### src/rtl/bac_rmw.sv
// bac_rmw: byte/word memory access controller; byte stores use read-modify-write.
// Optional word-alignment checking is enabled by defining BAC_ALIGN_CHECK_EN.
module bac_rmw (
    input  logic        clk,
    input  logic        reset,
    input  logic        req,
    input  logic        MemWr,
    input  logic        BACOp,
    input  logic [31:0] addr,
    input  logic [31:0] wdata,
    output logic [31:0] rdata,
    output logic        ready,
    output logic        busy,
    output logic        err,
    output logic [31:0] mem_addr,
    output logic        mem_re,
    output logic        mem_we,
    output logic [31:0] mem_wdata,
    input  logic [31:0] mem_rdata,
    input  logic        mem_ack
);
    typedef enum logic [2:0] {IDLE, RD, RMW_RD, RMW_WR, WR, DONE} state_t;

    state_t      state_q, state_d;
    logic        byte_q, byte_d;
    logic [31:0] addr_q, addr_d;
    logic [31:0] wdata_q, wdata_d;
    logic [31:0] rdata_q, rdata_d;
    logic [7:0]  lane;
    logic [31:0] merged;
    logic        misalign;

`ifdef BAC_ALIGN_CHECK_EN
    logic err_q;
    assign misalign = !BACOp && (addr[1:0] != 2'b00);
    always_ff @(posedge clk or posedge reset) begin
        if (reset) err_q <= 1'b0;
        else if (state_q == IDLE && req) err_q <= misalign;
    end
    assign err = err_q && (state_q == DONE);
`else
    assign misalign = 1'b0;
    assign err = 1'b0;
`endif

    // byte lane addr[1:0], little-endian
    always_comb begin
        lane = mem_rdata[{addr_q[1:0], 3'b000} +: 8];
        merged = mem_rdata;
        merged[{addr_q[1:0], 3'b000} +: 8] = wdata_q[7:0];
    end

    always_comb begin
        state_d = state_q;
        byte_d  = byte_q;
        addr_d  = addr_q;
        wdata_d = wdata_q;
        rdata_d = rdata_q;
        case (state_q)
            IDLE: if (req) begin
                byte_d  = BACOp;
                addr_d  = addr;
                wdata_d = wdata;
                state_d = misalign ? DONE : !MemWr ? RD : BACOp ? RMW_RD : WR;
            end
            RD: if (mem_ack) begin
                rdata_d = byte_q ? {{24{lane[7]}}, lane} : mem_rdata;
                state_d = DONE;
            end
            RMW_RD: if (mem_ack) begin
                wdata_d = merged;
                state_d = RMW_WR;
            end
            RMW_WR, WR: if (mem_ack) state_d = DONE;
            DONE: state_d = IDLE;
            default: state_d = IDLE;
        endcase
    end

    always_ff @(posedge clk or posedge reset) begin
        if (reset) begin
            state_q <= IDLE;
            byte_q  <= 1'b0;
            addr_q  <= '0;
            wdata_q <= '0;
            rdata_q <= '0;
        end else begin
            state_q <= state_d;
            byte_q  <= byte_d;
            addr_q  <= addr_d;
            wdata_q <= wdata_d;
            rdata_q <= rdata_d;
        end
    end

    assign rdata     = rdata_q;
    assign ready     = state_q == DONE;
    assign busy      = state_q != IDLE;
    assign mem_addr  = {addr_q[31:2], 2'b00};
    assign mem_re    = state_q == RD || state_q == RMW_RD;
    assign mem_we    = state_q == WR || state_q == RMW_WR;
    assign mem_wdata = wdata_q;
endmodule

### config.mk
export PLATFORM = ihp-sg13g2
export DESIGN_NAME = bac_rmw
export DESIGN_NICKNAME = d
export VERILOG_FILES = /design/src/rtl/bac_rmw.sv
export SDC_FILE = /design/constraint.sdc
export NUM_CORES = 1
export LEC_CHECK = 0
export BUFFER_PORTS_ARGS = -buffer_cell sg13g2_buf_2
export CORE_UTILIZATION = 46
export CTS_CLUSTER_DIAMETER = 50
export CTS_CLUSTER_SIZE = 8
export DETAILED_ROUTE_END_ITERATION = 8
export PLACE_DENSITY_LB_ADDON = 0.08
export SLEW_MARGIN = 40
export SYNTH_ARGS = -nofsm -noshare
export SYNTH_HDL_FRONTEND = slang
export SYNTH_SLANG_ARGS = --single-unit
### constraint.sdc
create_clock -name clk -period 2.7 [get_ports clk]
set_clock_uncertainty 0.15 [all_clocks]
set_input_delay 0.675 -clock clk [delete_from_list [all_inputs] [get_ports clk]]
set_output_delay 0.675 -clock clk [all_outputs]
set_load 0.05 [all_outputs]
# After elaboration in Yosys (flattened, before gate mapping)
# Index checks and enable logic that the tools add are counted.
# totals
reg_bits	100
in_bits	102
out_inout_bits	101
wordCells	38
# op_classes
addsub	1
eq_ne	8
shift	3
mux	11
reduce_logical	10
# op_table
operator	n
$mux 32	3
$pmux 32 s2	1
$bwmux 32	1
$shift 8x7->32 const A	1
$shiftx 32x6->8	1
$shiftx 8x7->32	1
$mux 3	5
$pmux 3 s3	1
$neg 5->7	1
$eq 3x2->1 const B	2
$eq 3x3->1 const B	2
$reduce_and 3->1	2
$ne 2x2->1 const B	2
$reduce_and 2->1	2
$eq 3x1->1 const B	1
$logic_not 3->1	1
$reduce_bool 3->1	1
$reduce_or 3->1	1
$logic_or 1x1->1	2
$ne 2x1->1 const B	1
$reduce_bool 2->1	1

# Depth between registers and ports, before layout
# Gate-level depths: netlist (run 1).
# depth
ltp_word	5
mapped_depth	7
ltp_nobuf	4

# Worst setup path before layout (run 1)
# Ideal clock, no wire load.
# synth_path
path_kind	register -> output
start	reg state_q[1]
end	out ready
arrival_time_ns	0.894
required_ns	1.875
path_slack_ns	0.981
stages_incl_launch_ff	4
path_buffers	2
path_cell_list	dfrbpq_1 -> buf_4 -> buf_1 -> nor3_1
# synth_between
elab_chain_cells	1
# synth_rtl
item	line_no	rtl
start: declaration	24	state_t state_q, state_d;
start signal: assignment	88	state_q <= state_d;
$eq 3x3->1	97	assign ready = state_q == DONE;
end: declaration	12	output logic ready,
# Every way passes these cells.

# Worst setup path in the final report (run 1)
# layout_path
start	reg state_q[1]
end	out busy
# layout_between
elab_chain_cells	1
# layout_rtl
item	line_no	rtl
$reduce_bool 3->1	98	assign busy = state_q != IDLE;
end: declaration	13	output logic busy,
# Every way passes these cells.

==> metrics.md, run 1 <==
| Metric | Value |
|---|---|
| Vias per cell | 5.776 |
| CTS Root Cell | buf_8 |
| # setup viols final | 0 |
| CTS max path bufs | 2 |
| IO Pins | 203 |
| Detailed-router iteration count before antenna repair | 4 |
| CTS resizes | 0 |
| Post-DP HPWL | around 19 mm |
| CP required | 1.88 ns |
| Post-DP Area | 10890 um2 |
| Maximum vdd drop | 8396 uV |
| CP Capture Type | primary output |
| Worst skew pair latency | 0.30 ns |
| Tcrit/Tclk final | 70.66% |
| Clk slew on worst S/H paths | 0.03 ns |
| Starting density of the core | 47.19% |
| Final Core Density | 58.91% |
| Cell count of the worst reg-to-reg path | 9 |
| Ys flop type | dfrbpq_1 |
| Finished Cell Area | 11710 um2 |
| Worst hold path depth | 2 |
| Die height | around 180 um |
| CTS sink cnt | 100 |
| Hold Fails Final Rpt | 0 |
| WS Path Type | reg2out |
| Simple-Gate Fraction of Synth Area | 7.586% |
| Post-synthesis xor/xnor area fraction | 0.1548% |
| Setup slack, reg-to-reg | between 0.9 and 1 ns |
| Max layer used | Metal4 |
| DIE AREA | 31600 um2 |
| Fraction of synthesized area in multiplexers | 16.08% |
| Nets | roughly 830 |
| IO buf count | 199 |
| Synth Warn # | 1 |
| Compound-cell area share of the yosys netlist | between 10% and 20% |
| Yosys reg bits | 100 |
| Drt total wl | 22.42 mm |
| Worst slew pin tran | around 0.34 ns |
| Library cells used by synthesis | 26 |
| Status | finished, violations left |
| Hold EP | mem_wdata[19] |
| Largest net degree at the start of global routing | 17 |
| Hold_sp | mem_wdata[19] |
| Wire length on Metal2 | 11.91 mm |
| Core box area | 19870 um2 |
| Ant diodes | 0 |
| First-pass GRT wire length | 33.47 mm |
| Initial DRC count | roughly 200 |
| Largest cells by area after synthesis | dfrbpq_1 52%, mux2_1 16%, o21ai_1 5.9%, a21oi_1 4.0%, a22oi_1 3.7% |
| Largest area contributor in the netlist | dfrbpq_1 |
| Worst endpoint data arrival time | roughly 1.1 ns |
| Vias after detailed routing | 4245 |
| Mapped Cells | 518 |
| Main combinational cell family by area after synthesis | multiplexers |
| WL Metal3 | 10.10 mm |
| Max Clk Rate | 524.1 MHz |
| Routed len/inst | around 30 um |
| Vias in the first global route | 4628 |
| Area grow syn2layout | 24.85% |
| Max_slew headroom | 86.27% |
| Post-CTS Hold Buffers | 0 |
| Hold WC Path Type | reg2reg |
| Critical R2R Launch | state_q[1] |
| Startpoint Class | flop |
| Area share of the largest cell type after synthesis | 52.25% |
| CTS H-tree depth | 4 |
| P_leak | 587.9 nW |
| Metal4 Wirelength | 403 um |
| Tmin final | 1.908 ns |
| Row cnt | 37 |
| R2R Path End | mem_wdata[27] |
| Mapped cell area | 9377 um2 |
| Failing checks | max-fanout violations |
| Post-CTS setup buffers | 0 |
| Post-DRT Antenna Nets | 0 |
| DRC | 0 |
| Antenna violations before repair | 0 |
| Final Power | 7.757 mW |
| GRT Total Usage | a little under a tenth |
| CTS tree | built |
| Max Slew Vio Count | 0 |
| Setup TNS | 0 ns |
| Total grt overflow | 0 |
| Setup Slack @ Placement | 0.8094 ns |
| Ratio of cells with drive above 1 in the final layout | 30.20% |
| RSZ-0062 raised after global routing | false |
| GPL Wtd Cong | 0.5418 |
| Setup ws final | roughly 0.79 ns |
| Avg Inst Size Synth | between 15 and 20 um2 |
| CTS Buf Count | 17 |
| Maxcap violations | 0 |
| Tapcell count | 0 |
| Sequential share of the synthesized area | roughly 52% |
| PwrDens | 662.6 nW/um2 |
| Critical Path Fanout Max | 7 |
| Pins over their fanout limit | 1 |
| Die X | 177.8 um |
==> metal layers <==
| layer | vias up | track usage, % |
|---|---|---|
| Metal2 | 1934 | 23.36 |
| Metal1 | 2239 | - |
| Metal3 | 72 | 15.52 |
| Metal5 | - | 0 |
| Metal4 | 0 | 0.1002 |
==> Yosys cell counts, types with 2 or more instances <==
cell      number
dfrbpq_1     100
mux2_1        81
o21ai_1       61
buf_1         42
a21oi_1       41
inv_1         38
a22oi_1       32
nor2_1        32
nand2_1       29
buf_4         13
buf_2         12
nor2b_1        8
buf_8          6
nand2b_1       5
nand3b_1       4
and2_1         2
nand2_2        2
nor2_2         2
==> power by group <==
group	switching [mW]	internal (mW)	total, mW
Sequential	0.302	2.98	3.28
Combinational	2.05	1.07	3.12
Clock	0.453	0.900	1.35
Total	2.81	4.95	7.76
==> layout by cell type, fill, tap and decap left out, drive strengths merged <==
cell type  count
nand2         31
mux2          81
nor2          34
and2           2
mux4           1
buf          276
or2            1
tielo          3
nand3b         4
a21o           1
inv           50
nor2b          8
nor3           1
nand3          1
a22oi         32
xnor2          1
o21ai         61
nand4          1
nand2b         5
a21oi         41
dfrbpq       100
==> cells by family after synthesis <==
kind of cell    after synthesis
compound gates              135
other cells                   1
buf+inv                     111
xor+xnor                      1
flops                       100
simple gates                 88
mux                          82
==> critical path, stage by stage, from the launching register on <==
cell and delay (ns):
dfrbpq_1 0.21, buf_1 0.16, buf_1 0.17, nand2b_1 0.10, buf_2 0.15
==> state kept, by name (all words and copies together) (netlist names) <==
| signal | flops |
|---|---|
| rdata | 32 |
| byte_q | 1 |
| addr_q | 32 |
| mem_wdata | 32 |
| state_q | 3 |
==> area by class of cell <==
class,count,area [um2]
Sequential cell,100,4899
Tie cell,3,21.77
Fill cell,1083,8165
Clock inverter,12,65.32
Timing Repair Buffer,259,2243
Multi-Input combinational cell,306,3520
Clock buffer,17,749.3
Inverter,38,208.7
==> worst max path at each step <==
stage                     startpoint  cells after the start         to  slack (ns)
after floorplan                reset                      1  addr_q[0]        0.79
after global placement       mem_ack                      7  rdata[26]        0.84
after detailed placement     mem_ack                      7  rdata[22]        0.81
after CTS                 state_q[1]                      4       busy        0.78
after global routing      state_q[1]                      4       busy        0.69
final                     state_q[1]                      4       busy        0.79
==> per-stage QoR <==
step	instances	hold WS [ns]
after floorplan	520	0.1470
after global placement	706	0.1232
after detailed placement	706	0.1265
after CTS	735	0.1346
after global routing	735	0.1539
final	735	0.1340
Power figures use the tool's default switching activity.
==> inputs of run 2 (changes only) <==
==> constraint.sdc (replaced) <==
create_clock -name clk -period 1.67 [get_ports clk]
set_clock_uncertainty 0.15 [all_clocks]
set_input_delay 0.4175 -clock clk [delete_from_list [all_inputs] [get_ports clk]]
set_output_delay 0.4175 -clock clk [all_outputs]
set_load 0.05 [all_outputs]
==> run 2 against run 1 <==
The run still ends with max-fanout violations unresolved. Worst hold slack worse by 0.0011 ns. Utilization grew 0.87 points. First-iteration DRC count shrank 0.49%. Power is 63% higher. Count of clock-buffer cells in the layout unchanged. Critical path type unchanged. Largest cell class unchanged.
==> metrics.md, run 2 (synthesis results as in run 1) <==
| Metric | Value |
|---|---|
| Setup TNS | 0 ns (unchanged) |
| Sequential Power Share | 41.9% (-0.4 points) |
| Switching share of power | 36.04% (-0.18 points) |
| CTS Buf Count | 17 (unchanged) |
| Antenna violations before repair | 0 (unchanged) |
| Maxcap violations | 0 (unchanged) |
| Maximum vdd drop | 26060 uV (+210%) |
| Hold WC Path Type | reg2reg |
| Routed len/inst | 30.69 um (+0.64%) |
| Slowest cell on crit path | dfrbpq_1 |
| Area grow syn2layout | 26.68% |
| Startpoint Class | flop |
| Critical Path Fanout Max | 8 (+1) |
| DIE AREA | 31600 um2 (unchanged) |
| Worst skew pair latency | 0.29 ns (about the same) |
| Max Clk Rate | 627.0 MHz |
| GRT Total Usage | 9.587% (+0.041 points) |
| Psw | 4.554 mW (+62%) |
| Initial DRC count | 203 (-0.49%) |
| CTS H-tree depth | 4 (unchanged) |
| P_leak | 587.2 nW (-0.11%) |
| Max Slew Vio Count | 0 (unchanged) |
| WS Path Type | reg2out |
| Post-CTS setup buffers | 0 (unchanged) |
| Inst Count DP | 712 (+0.85%) |
| Nets | 833 (+0.73%) |
| Starting density of the core | 47.19% (unchanged) |
| # setup viols final | 0 (unchanged) |
| Max_slew headroom | 86.80% (+0.53 points) |
| DRC | 0 (unchanged) |
| Drt total wl | 22.74 mm (+1.5%) |
| Vias per cell | 5.954 (+3.1%) |
| CP Capture Type | primary output |
| Hold Fails Final Rpt | 0 (unchanged) |
| Bufs and invs on worst path | 3 (unchanged) |
| Die height | 177.8 um (unchanged) |
| Worst endpoint data arrival time | 1.03 ns (-0.05 ns) |
| Most frequent cells in the layout | 206 x buf_2, 100 x dfrbpq_1, 81 x mux2_1 |
| CP peak stage delay | 0.18 ns (-0.03 ns) |
| Metal4 Use GR | 0% (-0.10 points) |
| Final hold slack | 0.1329 ns (-0.001117 ns) |
| Die X | 177.8 um (unchanged) |
| Fill count | 1070 (-1.2%) |
| PwrDens | 1064 nW/um2 (+61%) |
| Commonest non-fill, non-tap cell in the layout | buf_2 |
| GR peak layer | Metal2 |
| Total grt overflow | 0 (unchanged) |
| Worst slew pin tran | 0.3309 ns (-0.01330 ns) |
| Tapcell count | 0 (unchanged) |
| CTS sink cnt | 100 (unchanged) |
| Clk slew on worst S/H paths | 0.03 ns (about the same) |
| Pins over their fanout limit | 1 (unchanged) |
| Vias after detailed routing | 4412 (+3.9%) |
| First-pass GRT wire length | 33.62 mm (+0.48%) |
| Status | finished, violations left |
| IO Pins | 203 (unchanged) |
| CTS tree | built |
| Detailed-router iteration count before antenna repair | 4 (unchanged) |
| Post-Layout Cell Count | 741 (+0.82%) |
| Top delay family on crit path | buffers and inverters |
| Post-DP HPWL | 19.16 mm (+1.5%) |
| IO buf count | 199 (unchanged) |
| Tcrit/Tclk final | between 90% and 100% |
| CTS Root Cell | buf_8 |
| CTS max path bufs | 2 (unchanged) |
| Vias in the first global route | 4628 (unchanged) |
| Ant diodes | 0 (unchanged) |
| Internal | 8.083 mW (+63%) |
| Core box area | 19870 um2 (unchanged) |
| GPL Wtd Cong | 0.5469 (+0.94%) |
| Post-DRT Antenna Nets | 0 (unchanged) |
| Clock Power Share | 17.2% (-0.2 points) |
| CP required | 1.10 ns (-0.78 ns) |
| Failing checks | max-fanout violations |
| Global Route Metal2 Usage | 23.39% (+0.029 points) |
| Sequential cell area | 4899 um2 (unchanged) |
| Gate power share | 40.9% (+0.6 points) |
| CP Cell Sequence | buf_1 > inv_1 > nand3_1 > o21ai_1 > buf_4 |
| Ratio of cells with drive above 1 in the final layout | 32.12% (+1.9 points) |
| Multi-input gate area in the final layout | 3520 um2 (unchanged) |
| Tmin final | ~1.6 ns |
| Metal3 GRT Util | 15.72% (+0.20 points) |
| Row cnt | 37 (unchanged) |
| Largest net degree at the start of global routing | 17 (unchanged) |
run 2: changes by cell type in the layout (fill, tap and decap cells not counted):
| cell | change |
|---|---|
| buf_8 | +5 |
| buf_4 | +5 |
| buf_2 | +6 |
| buf_1 | -10 |
run 2: final cells by class:
cell class              count  share of cell area (%)
clock inverters            12                  0.5499
clock buffers              17                   6.308
inverters                  38                   1.757
repair buffers            265                   20.33
flip-flops and latches    100                   41.24
tie cells                   3                  0.1833
multi-input cells         306                   29.63
run 2: what timing repair did:
item	4_1_cts	5_1_grt
setup endpoints to repair	0	2
resized for setup	0	2
hold buffers	0	0
run 2: final timing paths:
path / from / to / slack [ns] / cells after the start
min in group asynchronous: reset / mem_wdata[9] / 0.27 / 2
max in group asynchronous: reset / rdata[4] / 0.72 / 4
hold reg to reg: mem_wdata[10] / mem_wdata[10] / 0.13 / 2
setup / recovery: state_q[2] / mem_we / 0.08 / 5
hold / removal: mem_wdata[10] / mem_wdata[10] / 0.13 / 2
setup reg to reg: state_q[0] / mem_wdata[3] / 0.25 / 5
run 2: per-stage QoR:
step	cell area, um2	utilization [%]	power [mW]	setup slack, ns
6_report	11880	59.78	12.64	0.07522
3_3_place_gp	11060	55.64	10.43	0.2064
4_1_cts	11870	59.74	12.73	0.03982
5_1_grt	11880	59.78	13.22	-0.01001
3_5_place_dp	11060	55.64	10.53	0.1728
2_1_floorplan	9393	-	9.179	0.02027
run 2: routing by layer:
layer   up-vias  routed length [um]
Metal2     2050               11780
Metal3      111               10390
Metal4        2                 560
Metal5        -                  18
Metal1     2249                   -
run 2: power groups by stage:
stage	clock network (mW)	logic, mW	registers [mW]
3_5_place_dp	0	5.20	5.33
5_1_grt	2.30	5.50	5.42
6_report	2.18	5.16	5.30
3_3_place_gp	0	5.12	5.31
2_1_floorplan	0	2.86	6.31
4_1_cts	2.21	5.20	5.32
run 2: worst reg2reg max path, stage delays in order (launching register included):
cell and delay (ns):
dfrbpq_1 0.24, nor2_2 0.17, and2_1 0.25, buf_4 0.19, mux2_1 0.18, mux2_1 0.11
==> inputs of run 3 (changes only) <==
--- a/config.mk
+++ b/config.mk
@@ -7,7 +7,7 @@
 export LEC_CHECK = 0
 export BUFFER_PORTS_ARGS = -buffer_cell sg13g2_buf_2
 export CORE_UTILIZATION = 46
-export CTS_CLUSTER_DIAMETER = 50
+export CTS_CLUSTER_DIAMETER = 40
 export CTS_CLUSTER_SIZE = 8
 export DETAILED_ROUTE_END_ITERATION = 8
 export PLACE_DENSITY_LB_ADDON = 0.08
==> constraint.sdc (replaced) <==
create_clock -name clk -period 1.67 [get_ports clk]
set_clock_uncertainty 0.15 [all_clocks]
set_input_delay 0.4175 -clock clk [delete_from_list [all_inputs] [get_ports clk]]
set_output_delay 0.4175 -clock clk [all_outputs]
set_load 0.02 [all_outputs]
==> run 3 against run 2 <==
The run still ends with max-fanout violations unresolved. Fmax up 1.1%. Power down 9.6%. Utilization about the same. Sequential power hardly changed. Cell area about the same. Flip-flop and latch count is the same. Global-route usage up 0.057 points.
==> metrics.md, run 3 (synthesis results as in run 1) <==
| Metric | Value |
|---|---|
| WS Path Type | reg2out |
| Max_slew headroom | 86.92% (+0.12 points) |
| Antenna violations before repair | 0 (unchanged) |
| Maximum vdd drop | 10210 uV (-61%) |
| Hold WC Path Type | reg2reg |
| Post-CTS setup buffers | 0 (unchanged) |
| GRT Total Usage | 9.644% (+0.057 points) |
| Tmin final | 1.577 ns (-0.01753 ns) |
| CP required | 1.10 ns (about the same) |
| Post-CTS Hold Buffers | 0 (unchanged) |
| Initial DRC count | 235 (+16%) |
| Sequential Power Share | 46.4% (+4.5 points) |
| Vias after detailed routing | 4358 (-1.2%) |
| Largest net degree at the start of global routing | 17 (unchanged) |
| Maxcap violations | 0 (unchanged) |
| GR peak layer | Metal2 |
| Post-DP HPWL | 19.19 mm (+0.12%) |
| Tapcell count | 0 (unchanged) |
| Status | finished, violations left |
| Metal4 Use GR | 0.05727% (+0.057 points) |
| Psw | 3.376 mW (-26%) |
| Post-DRT Antenna Nets | 0 (unchanged) |
| CTS tree | built |
| Vias in the first global route | 4697 (+1.5%) |
| Internal | 8.051 mW (-0.39%) |
| Ratio of cells with drive above 1 in the final layout | 32.12% (unchanged) |
| Hold Fails Final Rpt | 0 (unchanged) |
| CP peak stage delay | 0.25 ns (+0.07 ns) |
| Worst hold path depth | 2 (unchanged) |
| Setup TNS | 0 ns (unchanged) |
| Failing checks | max-fanout violations |
| Max Clk Rate | 634.0 MHz (+1.1%) |
| Pins over their fanout limit | 1 (unchanged) |
| CP Capture Type | primary output |
| Most frequent cells in the layout | 207 x buf_2, 100 x dfrbpq_1, 81 x mux2_1 |
| Tcrit/Tclk final | 94.45% (-1.0 points) |
| CP most frequent cell | buf_2 |
| Worst endpoint data arrival time | 1.01 ns (-0.02 ns) |
| Vias per cell | 5.881 (-1.2%) |
| Fill count | 1094 (+2.2%) |
| Worst slew pin tran | 0.3279 ns (-0.003013 ns) |
| First-pass GRT wire length | 33.76 mm (+0.40%) |
| Critical Path Fanout Max | 6 (-2) |
| Global Route Metal2 Usage | 24.14% (+0.74 points) |
| DIE AREA | 31600 um2 (unchanged) |
| Cell count of the worst reg-to-reg path | 5 (unchanged) |
| Total grt overflow | 0 (unchanged) |
| CTS Buf Count | 17 (unchanged) |
| CTS max path bufs | 2 (unchanged) |
| Die height | 177.8 um (unchanged) |
| Row cnt | 37 (unchanged) |
| CTS resizes | 0 (unchanged) |
| Worst skew pair latency | 0.29 ns (about the same) |
| Clock Power Share | 19.1% (+1.9 points) |
| CTS Root Cell | buf_8 |
| Clk slew on worst S/H paths | 0.03 ns (about the same) |
| Routed len/inst | 30.96 um (+0.88%) |
| CTS H-tree depth | 4 (unchanged) |
| Core box area | 19870 um2 (unchanged) |
| Sequential cell area | 4899 um2 (unchanged) |
| IO buf count | 199 (unchanged) |
| Ant diodes | 0 (unchanged) |
| Nets | 833 (unchanged) |
| Switching share of power | 29.54% (-6.5 points) |
| Startpoint Class | flop |
| Metal3 GRT Util | 15.30% (-0.42 points) |
| Die X | 177.8 um (unchanged) |
| RSZ-0062 raised after global routing | false |
| PwrDens | 962.5 nW/um2 (-9.5%) |
| Setup Slack @ Placement | 0.1692 ns (-0.003501 ns) |
| Commonest non-fill, non-tap cell in the layout | buf_2 |
| Area grow syn2layout | 26.63% (about the same) |
| Slowest cell on crit path | dfrbpq_1 |
| CP Cell Sequence | buf_2 > buf_1 > nand2b_1 > buf_2 |
| Max Slew Vio Count | 0 (unchanged) |
| Detailed-router iteration count before antenna repair | 4 (unchanged) |
| Multi-input gate area in the final layout | 3520 um2 (unchanged) |
| Drt total wl | 22.94 mm (+0.88%) |
| CTS sink cnt | 100 (unchanged) |
| P_leak | 578.8 nW (-1.4%) |
| GPL Wtd Cong | 0.5441 (-0.51%) |
| # setup viols final | 0 (unchanged) |
| Gate power share | 34.5% (-6.4 points) |
| Starting density of the core | 47.19% (unchanged) |
| DRC | 0 (unchanged) |
| Setup ws final | 0.09274 ns (+0.01753 ns) |
| IO Pins | 203 (unchanged) |
| Setup slack, reg-to-reg | 0.23 ns (-0.02 ns) |
[run 3: changes by cell type in the layout (fill, tap and decap cells not counted)]
| cell | change |
|---|---|
| buf_2 | +1 |
| buf_4 | -1 |
[run 3: worst max-delay path, delay by kind of cell, from the launching register on]
family,cells,cell delay [ns]
buf+inv,3,0.37
flops,1,0.25
simple gates,1,0.09
[run 3: layout make-up]
cell class                      count  share of cell area, %
Clock inverter                     12                 0.5501
Sequential cell                   100                  41.26
Tie cell                            3                 0.1834
Clock buffer                       17                  6.311
Multi-Input combinational cell    306                  29.65
Timing Repair Buffer              265                  20.29
Inverter                           38                  1.757
[run 3: routing by layer]
layer	routed length (um)	part of all wire [%]	vias up
Metal5	24	0.10	-
Metal4	530	2.3	4
Metal3	10430	45	103
Metal2	11960	52	2003
Metal1	-	-	2248
[run 3: per-stage QoR]
stage | total power [mW] | instance area (um2) | hold slack [ns] | util (%) | std cells
after floorplan | 7.969 | 9393 | 0.1470 | - | 520
after global placement | 9.206 | 11060 | 0.1201 | 55.64 | 712
after detailed placement | 9.311 | 11060 | 0.1259 | 55.64 | 712
after CTS | 11.52 | 11870 | 0.1341 | 59.74 | 741
after global routing | 11.99 | 11870 | 0.1290 | 59.75 | 741
final | 11.43 | 11870 | 0.1310 | 59.75 | 741
[run 3: final timing paths]
path                               start            end
min                        mem_wdata[20]  mem_wdata[20]
max                           state_q[1]           busy
min reg2reg                mem_wdata[20]  mem_wdata[20]
min in group asynchronous          reset   mem_wdata[9]
max reg2reg                    addr_q[1]       rdata[3]
max in group asynchronous          reset       rdata[4]
[run 3: power groups by stage]
stage,registers [mW],clock network [mW],logic (mW)
2_1_floorplan,5.56,0,2.41
3_3_place_gp,5.31,0,3.89
3_5_place_dp,5.33,0,3.98
4_1_cts,5.31,2.22,3.99
5_1_grt,5.41,2.31,4.28
6_report,5.30,2.18,3.94
